**config.mk**
```make
export PLATFORM = asap7
export DESIGN_NAME = ps2_rx_frontend
export DESIGN_NICKNAME = d
export VERILOG_FILES = /design/src/rtl/ps2_rx_frontend.sv
export SDC_FILE = /design/constraint.sdc
export NUM_CORES = 1
export LEC_CHECK = 0
export BUFFER_PORTS_ARGS = -buffer_cell BUFx2_ASAP7_75t_R
export CAP_MARGIN = 20
export CELL_PAD_IN_SITES_DETAIL_PLACEMENT = 0
export CELL_PAD_IN_SITES_GLOBAL_PLACEMENT = 1
export CORE_MARGIN = 1
export CORE_UTILIZATION = 44
export CORNER = BC
export DETAILED_ROUTE_END_ITERATION = 8
export GPL_TIMING_DRIVEN = 0
export PLACE_DENSITY = 0.82
export REMOVE_ABC_BUFFERS = 1
export SLEW_MARGIN = 5
export SYNTH_ARGS = -nofsm -noshare
export SYNTH_HDL_FRONTEND = slang
export SYNTH_SLANG_ARGS = --single-unit
export TNS_END_PERCENT = 50
```
**constraint.sdc**
```tcl
# times in ps, capacitances in fF
create_clock -name clk -period 240 [get_ports clk]
set_input_delay 12 -clock clk [delete_from_list [all_inputs] [get_ports clk]]
set_output_delay 12 -clock clk [all_outputs]
set_load 3 [all_outputs]
```
**src/rtl/ps2_rx_frontend.sv**
```systemverilog
// PS/2 receive front end: synchronises and filters the raw line pair, deserialises
// 11-bit frames into checked bytes and folds E0/F0 prefixes into a 16-bit keycode.
module ps2_rx_frontend #(
  parameter int FILTER_LEN     = 8,
  parameter int TIMEOUT_CYCLES = 20000
) (
  input  logic        clk,
  input  logic        rst_n,
  input  logic        PS2Data,
  input  logic        PS2Clk,
  output logic [7:0]  byte_data,
  output logic        byte_valid,
  output logic [15:0] keycode,
  output logic        keycode_valid,
  output logic        parity_err,
  output logic        frame_err
);

  localparam int FW = (FILTER_LEN > 1) ? $clog2(FILTER_LEN) : 1;
  localparam int TW = (TIMEOUT_CYCLES > 1) ? $clog2(TIMEOUT_CYCLES) : 1;
  localparam logic [FW-1:0] FLT_MAX = FW'(FILTER_LEN - 1);
  localparam logic [TW-1:0] TO_MAX  = TW'(TIMEOUT_CYCLES - 1);

  typedef enum logic [1:0] {IDLE, DATA, PARITY, STOP} state_t;

  logic          clk_s1_q, clk_s2_q, dat_s1_q, dat_s2_q;
  logic          filt_q, fall_q, bit_q;
  logic [FW-1:0] flt_cnt_q;
  logic          fall_d;

  state_t        state_q;
  logic [7:0]    shift_q, pend_q, byte_data_q;
  logic [2:0]    bit_cnt_q;
  logic          par_q;
  logic [TW-1:0] to_cnt_q;
  logic [15:0]   keycode_q;
  logic          byte_valid_q, keycode_valid_q, parity_err_q, frame_err_q;

  // The filtered clock drops this cycle: FILTER_LEN-th consecutive low sample.
  assign fall_d = filt_q & ~clk_s2_q & (flt_cnt_q == FLT_MAX);

  always_ff @(posedge clk or negedge rst_n) begin
    if (!rst_n) begin
      clk_s1_q  <= 1'b1;
      clk_s2_q  <= 1'b1;
      dat_s1_q  <= 1'b1;
      dat_s2_q  <= 1'b1;
      filt_q    <= 1'b1;
      flt_cnt_q <= '0;
      fall_q    <= 1'b0;
      bit_q     <= 1'b1;
    end else begin
      clk_s1_q <= PS2Clk;
      clk_s2_q <= clk_s1_q;
      dat_s1_q <= PS2Data;
      dat_s2_q <= dat_s1_q;
      fall_q   <= fall_d;
      bit_q    <= dat_s2_q;
      if (clk_s2_q != filt_q) begin
        if (flt_cnt_q == FLT_MAX) begin
          filt_q    <= clk_s2_q;
          flt_cnt_q <= '0;
        end else begin
          flt_cnt_q <= flt_cnt_q + FW'(1);
        end
      end else begin
        flt_cnt_q <= '0;
      end
    end
  end

  always_ff @(posedge clk or negedge rst_n) begin
    if (!rst_n) begin
      state_q         <= IDLE;
      shift_q         <= '0;
      bit_cnt_q       <= '0;
      par_q           <= 1'b0;
      pend_q          <= '0;
      to_cnt_q        <= '0;
      byte_data_q     <= '0;
      keycode_q       <= '0;
      byte_valid_q    <= 1'b0;
      keycode_valid_q <= 1'b0;
      parity_err_q    <= 1'b0;
      frame_err_q     <= 1'b0;
    end else begin
      byte_valid_q    <= 1'b0;
      keycode_valid_q <= 1'b0;
      parity_err_q    <= 1'b0;
      frame_err_q     <= 1'b0;

      if (fall_q)
        to_cnt_q <= '0;
      else if (state_q != IDLE && to_cnt_q != TO_MAX)
        to_cnt_q <= to_cnt_q + TW'(1);

      if (fall_q) begin
        case (state_q)
          IDLE: if (!bit_q) begin
            state_q   <= DATA;
            bit_cnt_q <= '0;
          end
          DATA: begin
            shift_q   <= {bit_q, shift_q[7:1]};
            bit_cnt_q <= bit_cnt_q + 3'd1;
            if (bit_cnt_q == 3'd7) state_q <= PARITY;
          end
          PARITY: begin
            par_q   <= bit_q;
            state_q <= STOP;
          end
          STOP: begin
            state_q <= IDLE;
            if (!bit_q) begin
              frame_err_q <= 1'b1;
            end else if (!(^shift_q ^ par_q)) begin
              parity_err_q <= 1'b1;
            end else begin
              byte_data_q  <= shift_q;
              byte_valid_q <= 1'b1;
              // Prefixes only arm the next keycode; a later prefix replaces an earlier one.
              if (shift_q == 8'hE0 || shift_q == 8'hF0) begin
                pend_q <= shift_q;
              end else begin
                keycode_q       <= {pend_q, shift_q};
                keycode_valid_q <= 1'b1;
                pend_q          <= '0;
              end
            end
          end
          default: state_q <= IDLE;
        endcase
      end else if (state_q != IDLE && to_cnt_q == TO_MAX) begin
        // Abandoned frame: drop the partial byte but keep any pending prefix.
        state_q     <= IDLE;
        shift_q     <= '0;
        bit_cnt_q   <= '0;
        frame_err_q <= 1'b1;
      end
    end
  end

  assign byte_data     = byte_data_q;
  assign byte_valid    = byte_valid_q;
  assign keycode       = keycode_q;
  assign keycode_valid = keycode_valid_q;
  assign parity_err    = parity_err_q;
  assign frame_err     = frame_err_q;

endmodule

```
==> results of run 1 <==
[report_power, final]
group          switching, mW  internal, mW  total [mW]
registers             0.0111         0.240       0.251
clock network          0.150         0.121       0.271
logic                 0.0279        0.0231      0.0510
total                  0.189         0.384       0.573
[state kept, by name (all words and copies together) (netlist names), 2 cells and up]
signal	count
keycode	10
byte_data	8
bit_cnt_q	3
pend_q	2
shift_q	8
to_cnt_q	15
flt_cnt_q	3
state_q	2
[kinds of logic after synthesis]
family	synth area share
xor+xnor	0.0520
simple gates	0.172
other cells	0.00199
compound gates	0.161
flops	0.542
buf+inv	0.0705
[metrics by stage]
stage	cell area (um2)	setup TNS (ps)	std cells	setup slack, ps	hold WS (ps)
6_report	53.7	0	473	3.08	-3.27
5_1_grt	53.7	-2.84	473	-2.84	7.14
4_1_cts	53.0	-0.609	466	-0.609	8.10
3_5_place_dp	49.9	-897	431	-58.5	13.1
3_3_place_gp	49.9	-871	431	-56.9	13.0
2_1_floorplan	45.8	-364	332	-27.4	-13.8
[repair_timing]
item | 4_1_cts | 5_1_grt
setup buffers | 11 | 6
hold endpoints to repair | 2 | 0
gates cloned | 0 | 1
setup endpoints to repair | 19 | 16
pin swaps | 1 | 4
hold buffers | 8 | 0
[worst paths after layout]
check | from | to | slack [ps] | cells past startpoint
setup / recovery | to_cnt_q[0] | to_cnt_q[14] | 3 | 6
min in group clk | PS2Data | dat_s1_q | 11 | 5
hold reg to reg | clk_s1_q | clk_s2_q | 30 | 1
max in group asynchronous | rst_n | filt_q | 148 | 1
setup reg to reg | to_cnt_q[0] | to_cnt_q[14] | 3 | 6
hold / removal | rst_n | keycode[6] | -3 | 1
[per-layer routing]
metal	up-vias	global-route usage
M3	116	0.129
M4	23	0.0157
M7	-	0
M2	1598	0.140
M1	1091	-
M6	0	0
M5	0	0.0236
[layout make-up]
class,count,area share
clock buffers,12,0.0223
clock inverters,4,0.00598
inverters,46,0.0383
multi-input cells,157,0.319
flip-flops and latches,63,0.445
well taps,72,0.0391
tie cells,67,0.0546
repair buffers,52,0.0763
[Yosys cell counts, types with 2 or more instances]
cell type	instances
DFFASRHQNx1	63
INVx1	44
AND3x1	21
OAI21x1	16
NAND2x1	15
OR3x1	14
BUFx2	12
OA21x2	12
AND2x2	7
AO21x1	7
AO221x1	7
AOI21x1	7
NOR2x1	6
XNOR2x2	6
AO22x1	5
OR2x2	5
XOR2x2	5
OA211x2	4
XNOR2x1	3
AND5x1	2
AOI22x1	2
BUFx3	2
OR3x4	2
OR4x1	2
OR4x2	2
==> results.cfg, run 1 <==
[run_status]
status = finished, violations left
violations = hold timing

[layout]
syn2layout_area_growth_pct = 21.9
multi_input_area_um2 = 17.1
regArea_um2 = 23.9
fin_util = 0.556
drive_above_1_share = 0.289
layout.nets = 400
fillCellCount = 530
antennaDiodeCount = 0
layout_common_cells = DFFASRHQNx1, TIEHIx1, BUFx2

[die]
core_um2 = 96.6
dieHeight_um = 12.0
rows = 36
ios = 32
start_util = 0.456
die_x_um = 12.0
dieArea_um2 = 144

[global_route]
grt_pass1_wl_um = 1210
overflow = 0
grtUsageTotal = 0.0628
grt_start_max_net_pins = 64
first_global_vias = 2703

[sta]
fmax_mhz = 4220
clock_skew_ps = 4.32
hold_viol = 1
worstMarginPinSlew_ps = 222
rsz0062_at_grt = true
period_needed_ps = 237
slew_headroom = 0.306
timing.hold.ws_ps = -3.27
slew_viol_final = 0
fin_crit_sh = 0.987
finalSetupViolations = 0

[critical_path]
slowest_delay_ps = 47
cpMostUsedCell = OR4x2
critPathArrivalTime_ps = 270
path_delay_family = simple AND/OR/NAND/NOR gates
end_kind = flop
critPathKind = flop to flop
cp_slowest_cell = DFFASRHQNx1
critPathMaxFanout = 5
worstPathCellList = OR5x1 > OR4x2 > OR4x2 > OR3x2 > XNOR2x1 > AND2x4
cp.required_ps = 273
path_buf_inv = 0
start_kind = flop

[synthesis]
synth_area_leaders = DFFASRHQNx1, INVx1, OAI21x1
syn_area_per_cell_um2 = 0.157
yosysTopAreaCell = DFFASRHQNx1
async_flop_share = 1.00
syn_inst = 281
synth_warnings = 1
yosysTopAreaCellShare = 0.542
synth_area_um2 = 44.0
ys.flop_type = DFFASRHQNx1
synth-seq-cells = 63
ys_seq_area_frac = 0.542
yosysUniqueCellTypes = 35

[cts]
cts_tree = built
clockRootBuffer = BUFx2
cts.path.max_buffers = 2
clock_latency_ps = 46
path_clk_slew_ps = 26
clock-sinks = 63
cts_max_level = 3
cts_resized = 0
cts_buffers = 9

[routing]
drtAntennaViolNets = 0
vias = 2828
routed-wl-m3_um = 371
dr.first_iter.drc_count = 49
dr_wl_m4_um = 43
drc = 0
wire_per_inst_um = 1.51
totalWireLength_um = 715
wl_m2_um = 280
top_layer = M5
vias_per_cell = 5.98
first_pass_iters = 3

[place]
dpl.hpwl_um = 484
io_buffers = 27
gp_congestion = 0.516

[pwr]
finalPower_uw = 573
p_per_area_nw_per_um2 = 10700
ir_drop_v = 0.00386
leakage_nw = 26.4

[min_path]
min_path_type = input pin to async pin

[flow_run]
drv_cap = 0
No activity file was read; power rests on OpenSTA's default activity.
==> inputs of run 2 (changes only) <==
- PLACE_DENSITY: 0.82 -> not set
- PLACE_DENSITY_LB_ADDON: not set -> 0.1
==> run 2 against run 1 <==
  * The run still ends with hold timing unresolved
  * Worst hold slack worse by 0.62 ps
  * Wire length up 4.1%
  * Global-route usage is 0.25 points higher
  * Combinational power up 1%
  * Clock power increased by 28%
  * Worst setup slack better by 2.6 ps
  * Non-clock buffer count decreased by 5
  * Critical path depth unchanged
  * Cell area grew 0.22%
  * Register-to-register slack better by 3 ps
  * Largest cell class unchanged
==> results.cfg, run 2 (same netlist as run 1, synthesis figures left out) <==
[run_status]
status = finished, violations left
violations = hold timing

[critical_path]
critPathMaxFanout = 5
cpMostUsedCell = OR4x2
reg2reg_from = to_cnt_q[0]
rr_worst_depth = 6
r2r-end = to_cnt_q[14]
critPathArrivalTime_ps = 266
start_kind = flop
slowest_delay_ps = 49
worstPathCellList = OR5x1 > OR4x2 > OR4x2 > OR3x2 > XNOR2x1 > AND2x4
cp.required_ps = 272
critPathKind = flop to flop
cp-startpoint = to_cnt_q[0]
endpoint = to_cnt_q[14]
end_kind = flop
reg2reg_slack_ps = 6
cp_slowest_cell = DFFASRHQNx1

[routing]
wl_m2_um = 310
vias = 2834
top_layer = M5
routed-wl-m3_um = 365
drtAntennaViolNets = 0
dr.first_iter.drc_count = 80
totalWireLength_um = 744
first_pass_iters = 4
vias_per_cell = 6.06
drc = 0
dr_wl_m4_um = 48
wire_per_inst_um = 1.59

[pwr]
leakage_nw = 26.3
p_per_area_nw_per_um2 = 12100
ir_drop_v = 0.00360

[cts]
cts_tree = built
clock_latency_ps = 46
clockRootBuffer = BUFx2
cts.path.max_buffers = 2
cts_buffers = 9
clock-sinks = 63
path_clk_slew_ps = 26
cts_max_level = 3

[layout]
drive_above_1_share = 0.285
regMostFlops = to_cnt_q
syn2layout_area_growth_pct = 22.2
layout_common_cells = DFFASRHQNx1, TIEHIx1, INVx1, BUFx2, AND3x1
layout.nets = 395
final_cell_area_um2 = 53.8
fin_util = 0.557
antennaDiodeCount = 0
largest_reg_flops = 15

[min_path]
min_path_type = input pin to async pin

[place]
io_buffers = 27
dpl.hpwl_um = 491
gp_congestion = 0.540
placed_area_um2 = 49.9

[die]
rows = 36
ios = 32
die_x_um = 12.0
dieArea_um2 = 144
start_util = 0.456
core_um2 = 96.6
dieHeight_um = 12.0

[sta]
worstMarginPinSlew_ps = 235
slew_headroom = 0.266
slew_viol_final = 0
fmax_mhz = 4270
fin_crit_sh = 0.976
period_needed_ps = 234
rsz0062_at_grt = false
timing.hold.ws_ps = -3.89
clock_skew_ps = 4.10
finalSetupViolations = 0
fin_tns_setup_ps = 0
hold_viol = 1

[global_route]
first_global_vias = 2633
grtUsageTotal = 0.0653
overflow = 0
grt_pass1_wl_um = 1230
grt_start_max_net_pins = 64

[flow_run]
drv_cap = 0
## run 2: worst max-delay path, delay by kind of cell, from the launching register on
kind	cells	cell delay, ps
and+or+nand+nor	5	161
DFF	1	49
xor gates and xnor gates	1	10
## run 2: how the worst min path moves through the flow
stage | from | end | slack [ps] | depth (start not counted)
after floorplan | rst_n | bit_q | -14 | 0
after global placement | PS2Clk | clk_s1_q | 13 | 1
after detailed placement | PS2Clk | clk_s1_q | 13 | 1
after CTS | PS2Clk | clk_s1_q | 9 | 5
after global routing | PS2Data | dat_s1_q | 8 | 5
final | rst_n | flt_cnt_q[0] | -4 | 1
## run 2: per-layer routing
layer  GRT usage  vias up
M3         0.124      126
M6             0        0
M2         0.155     1608
M5        0.0250        0
M7             0        -
M4        0.0174       20
M1             -     1080
## run 2: repair_timing
action                                  4_1_cts  5_1_grt
endpoints found under the setup margin       19        5
gates cloned                                  1        0
setup buffers                                12        0
hold buffers                                  8        0
resized for setup                             0        2
hold endpoints to repair                      2        0
pin swaps                                     2        0
## run 2: final cells by class
| type | instances | area, um2 |
|---|---|---|
| Timing Repair Buffer | 47 | 3.66 |
| Multi-Input combinational cell | 157 | 17.2 |
| Fill cell | 554 | 42.8 |
| Tap cell | 72 | 2.10 |
| Clock inverter | 2 | 0.175 |
| Tie cell | 67 | 2.93 |
| Sequential cell | 63 | 23.9 |
| Clock buffer | 14 | 1.82 |
| Inverter | 46 | 2.06 |
## run 2: where the power goes
| part | switching, mW | total [mW] | internal (mW) |
|---|---|---|---|
| Sequential | 0.0111 | 0.251 | 0.240 |
| Combinational | 0.0284 | 0.0516 | 0.0231 |
| Clock | 0.151 | 0.346 | 0.196 |
| Total | 0.190 | 0.649 | 0.459 |
## run 2: per-stage QoR
step                hold slack (ps)  setup slack (ps)  cells  power (mW)
floorplan                     -13.8             -27.4    332       0.295
global placement               13.1             -62.8    431       0.306
detailed placement             13.1             -64.7    431       0.307
CTS                            9.05              2.72    468       0.653
global route                   7.91             0.103    468       0.671
finish                        -3.89              5.68    468       0.649
==> inputs of run 3 (changes only) <==
- CORE_ASPECT_RATIO: not set -> 1.2
==> run 3 against run 2 <==
  * The flow now finishes without violations
  * Non-clock buffer count grew 4
  * Core utilization shrank 0.51 points
  * Combinational power is essentially flat
  * Global-route usage is essentially flat
  * Critical endpoint unchanged
  * Wire length shrank 3.9%
  * Fmax shrank 1.1%
  * Worst hold slack gained 6.8 ps
  * Power shrank 5.8%
==> results.cfg, run 3 (same netlist as run 1, synthesis figures left out) <==
[run_status]
status = complete, no violations

[sta]
fmax_mhz = 4220
timing.hold.ws_ps = 2.86
hold_viol = 0
slew_headroom = 0.283
fin_crit_sh = 0.987
rsz0062_at_grt = true
worstMarginPinSlew_ps = 229
clock_skew_ps = 2.46
period_needed_ps = 237
finalSetupViolations = 0
slew_viol_final = 0

[critical_path]
reg2reg_from = to_cnt_q[1]
cpMostUsedCell = OR4x2
path_delay_family = simple AND/OR/NAND/NOR gates
rr_worst_depth = 6
worstPathCellList = OR5x1 > OR4x2 > OR4x2 > OR3x2 > XNOR2x1 > AND2x4
critPathMaxFanout = 5
cp_slowest_cell = DFFASRHQNx1
crit_cells = 6
start_kind = flop
r2r-end = to_cnt_q[14]
critPathKind = flop to flop
reg2reg_slack_ps = 3
cp.required_ps = 272
cp-startpoint = to_cnt_q[1]
endpoint = to_cnt_q[14]
slowest_delay_ps = 53
critPathArrivalTime_ps = 268
end_kind = flop
path_buf_inv = 0

[cts]
cts.path.max_buffers = 2
cts_tree = built
cts_buffers = 9
cts_max_level = 3
clock-sinks = 63
clock_latency_ps = 45
path_clk_slew_ps = 15
clockRootBuffer = BUFx4

[global_route]
grt_start_max_net_pins = 64
grt_pass1_wl_um = 1190
grtUsageTotal = 0.0649
first_global_vias = 2657
overflow = 0

[pwr]
finalPower_uw = 612
leakage_nw = 26.7
p_switching_uw = 179
cellInternalPower_uw = 433
power_frac_seq = 0.413
switching_share = 0.292
ir_drop_v = 0.00267
p_comb_frac = 0.085
clkPwrFrac = 0.502
p_per_area_nw_per_um2 = 11300

[place]
gp_congestion = 0.547
io_buffers = 27
placed_area_um2 = 50.1
dp_cells = 439
dpl.hpwl_um = 496

[layout]
syn2layout_area_growth_pct = 22.8
drive_above_1_share = 0.291
largest_reg_flops = 15
layout_common_cells = DFFASRHQNx1, TIEHIx1, INVx1
instances_no_fill = 478
fin_util = 0.552
final_cell_area_um2 = 54.1
layout.nets = 398
antennaDiodeCount = 0
regMostFlops = to_cnt_q

[routing]
vias = 2833
dr.first_iter.drc_count = 87
wire_per_inst_um = 1.50
vias_per_cell = 5.93
totalWireLength_um = 715
drc = 0
drtAntennaViolNets = 0
first_pass_iters = 2

[die]
rows = 40
dieHeight_um = 13.0
start_util = 0.449
ios = 32
dieArea_um2 = 144
core_um2 = 98.0
die_x_um = 11.1

[flow_run]
drv_cap = 0

[min_path]
min_path_type = input pin to async pin
run 3: changes by cell type in the layout (fill, tap and decap cells not counted), moves of 3 or more:
cell,previous run,this run
BUFx2,44,35
BUFx3,11,14
BUFx8,0,4
BUFx4,0,9
BUFx12,5,0
run 3: cell type report:
cell class,count,area [um2]
inverters,46,2.06
clock buffers,13,1.62
well taps,80,2.33
multi-input cells,156,17.0
tie cells,67,2.93
fillers,586,43.9
flip-flops and latches,63,23.9
repair buffers,51,4.07
clock inverters,2,0.160
run 3: layer usage:
layer | routed length, um | global-route usage
M2 | 251 | 0.127
M3 | 395 | 0.142
M4 | 44 | 0.0193
M5 | 24 | 0.0282
M6 | 0 | 0
M7 | 0 | 0
run 3: through the flow:
stage | TNS (ps) | setup slack (ps)
floorplan | -364 | -27.4
global placement | -968 | -62.8
detailed placement | -950 | -61.9
CTS | 0 | 1.35
global route | -0.806 | -0.806
finish | 0 | 3.09
run 3: worst min-delay path by stage:
| stage | from | end | slack [ps] | cells past startpoint |
|---|---|---|---|---|
| floorplan | rst_n | bit_q | -14 | 0 |
| global placement | PS2Data | dat_s1_q | 13 | 1 |
| detailed placement | PS2Data | dat_s1_q | 13 | 1 |
| CTS | PS2Data | dat_s1_q | 11 | 5 |
| global route | PS2Data | dat_s1_q | 10 | 5 |
| finish | rst_n | keycode[6] | 3 | 1 |
run 3: power groups by stage:
stage / clock network, mW / logic, mW / registers (mW)
2_1_floorplan: 0 / 0.0377 / 0.258
3_3_place_gp: 0 / 0.0476 / 0.258
3_5_place_dp: 0 / 0.0483 / 0.259
4_1_cts: 0.311 / 0.0514 / 0.252
5_1_grt: 0.324 / 0.0550 / 0.253
6_report: 0.307 / 0.0518 / 0.252
run 3: timing repair:
item                                    4_1_cts  5_1_grt
setup buffers                                10        6
resized for setup                             0        2
hold buffers                                  8        0
pin swaps                                     2        0
endpoints found under the setup margin       19       11
hold endpoints to repair                      2        0
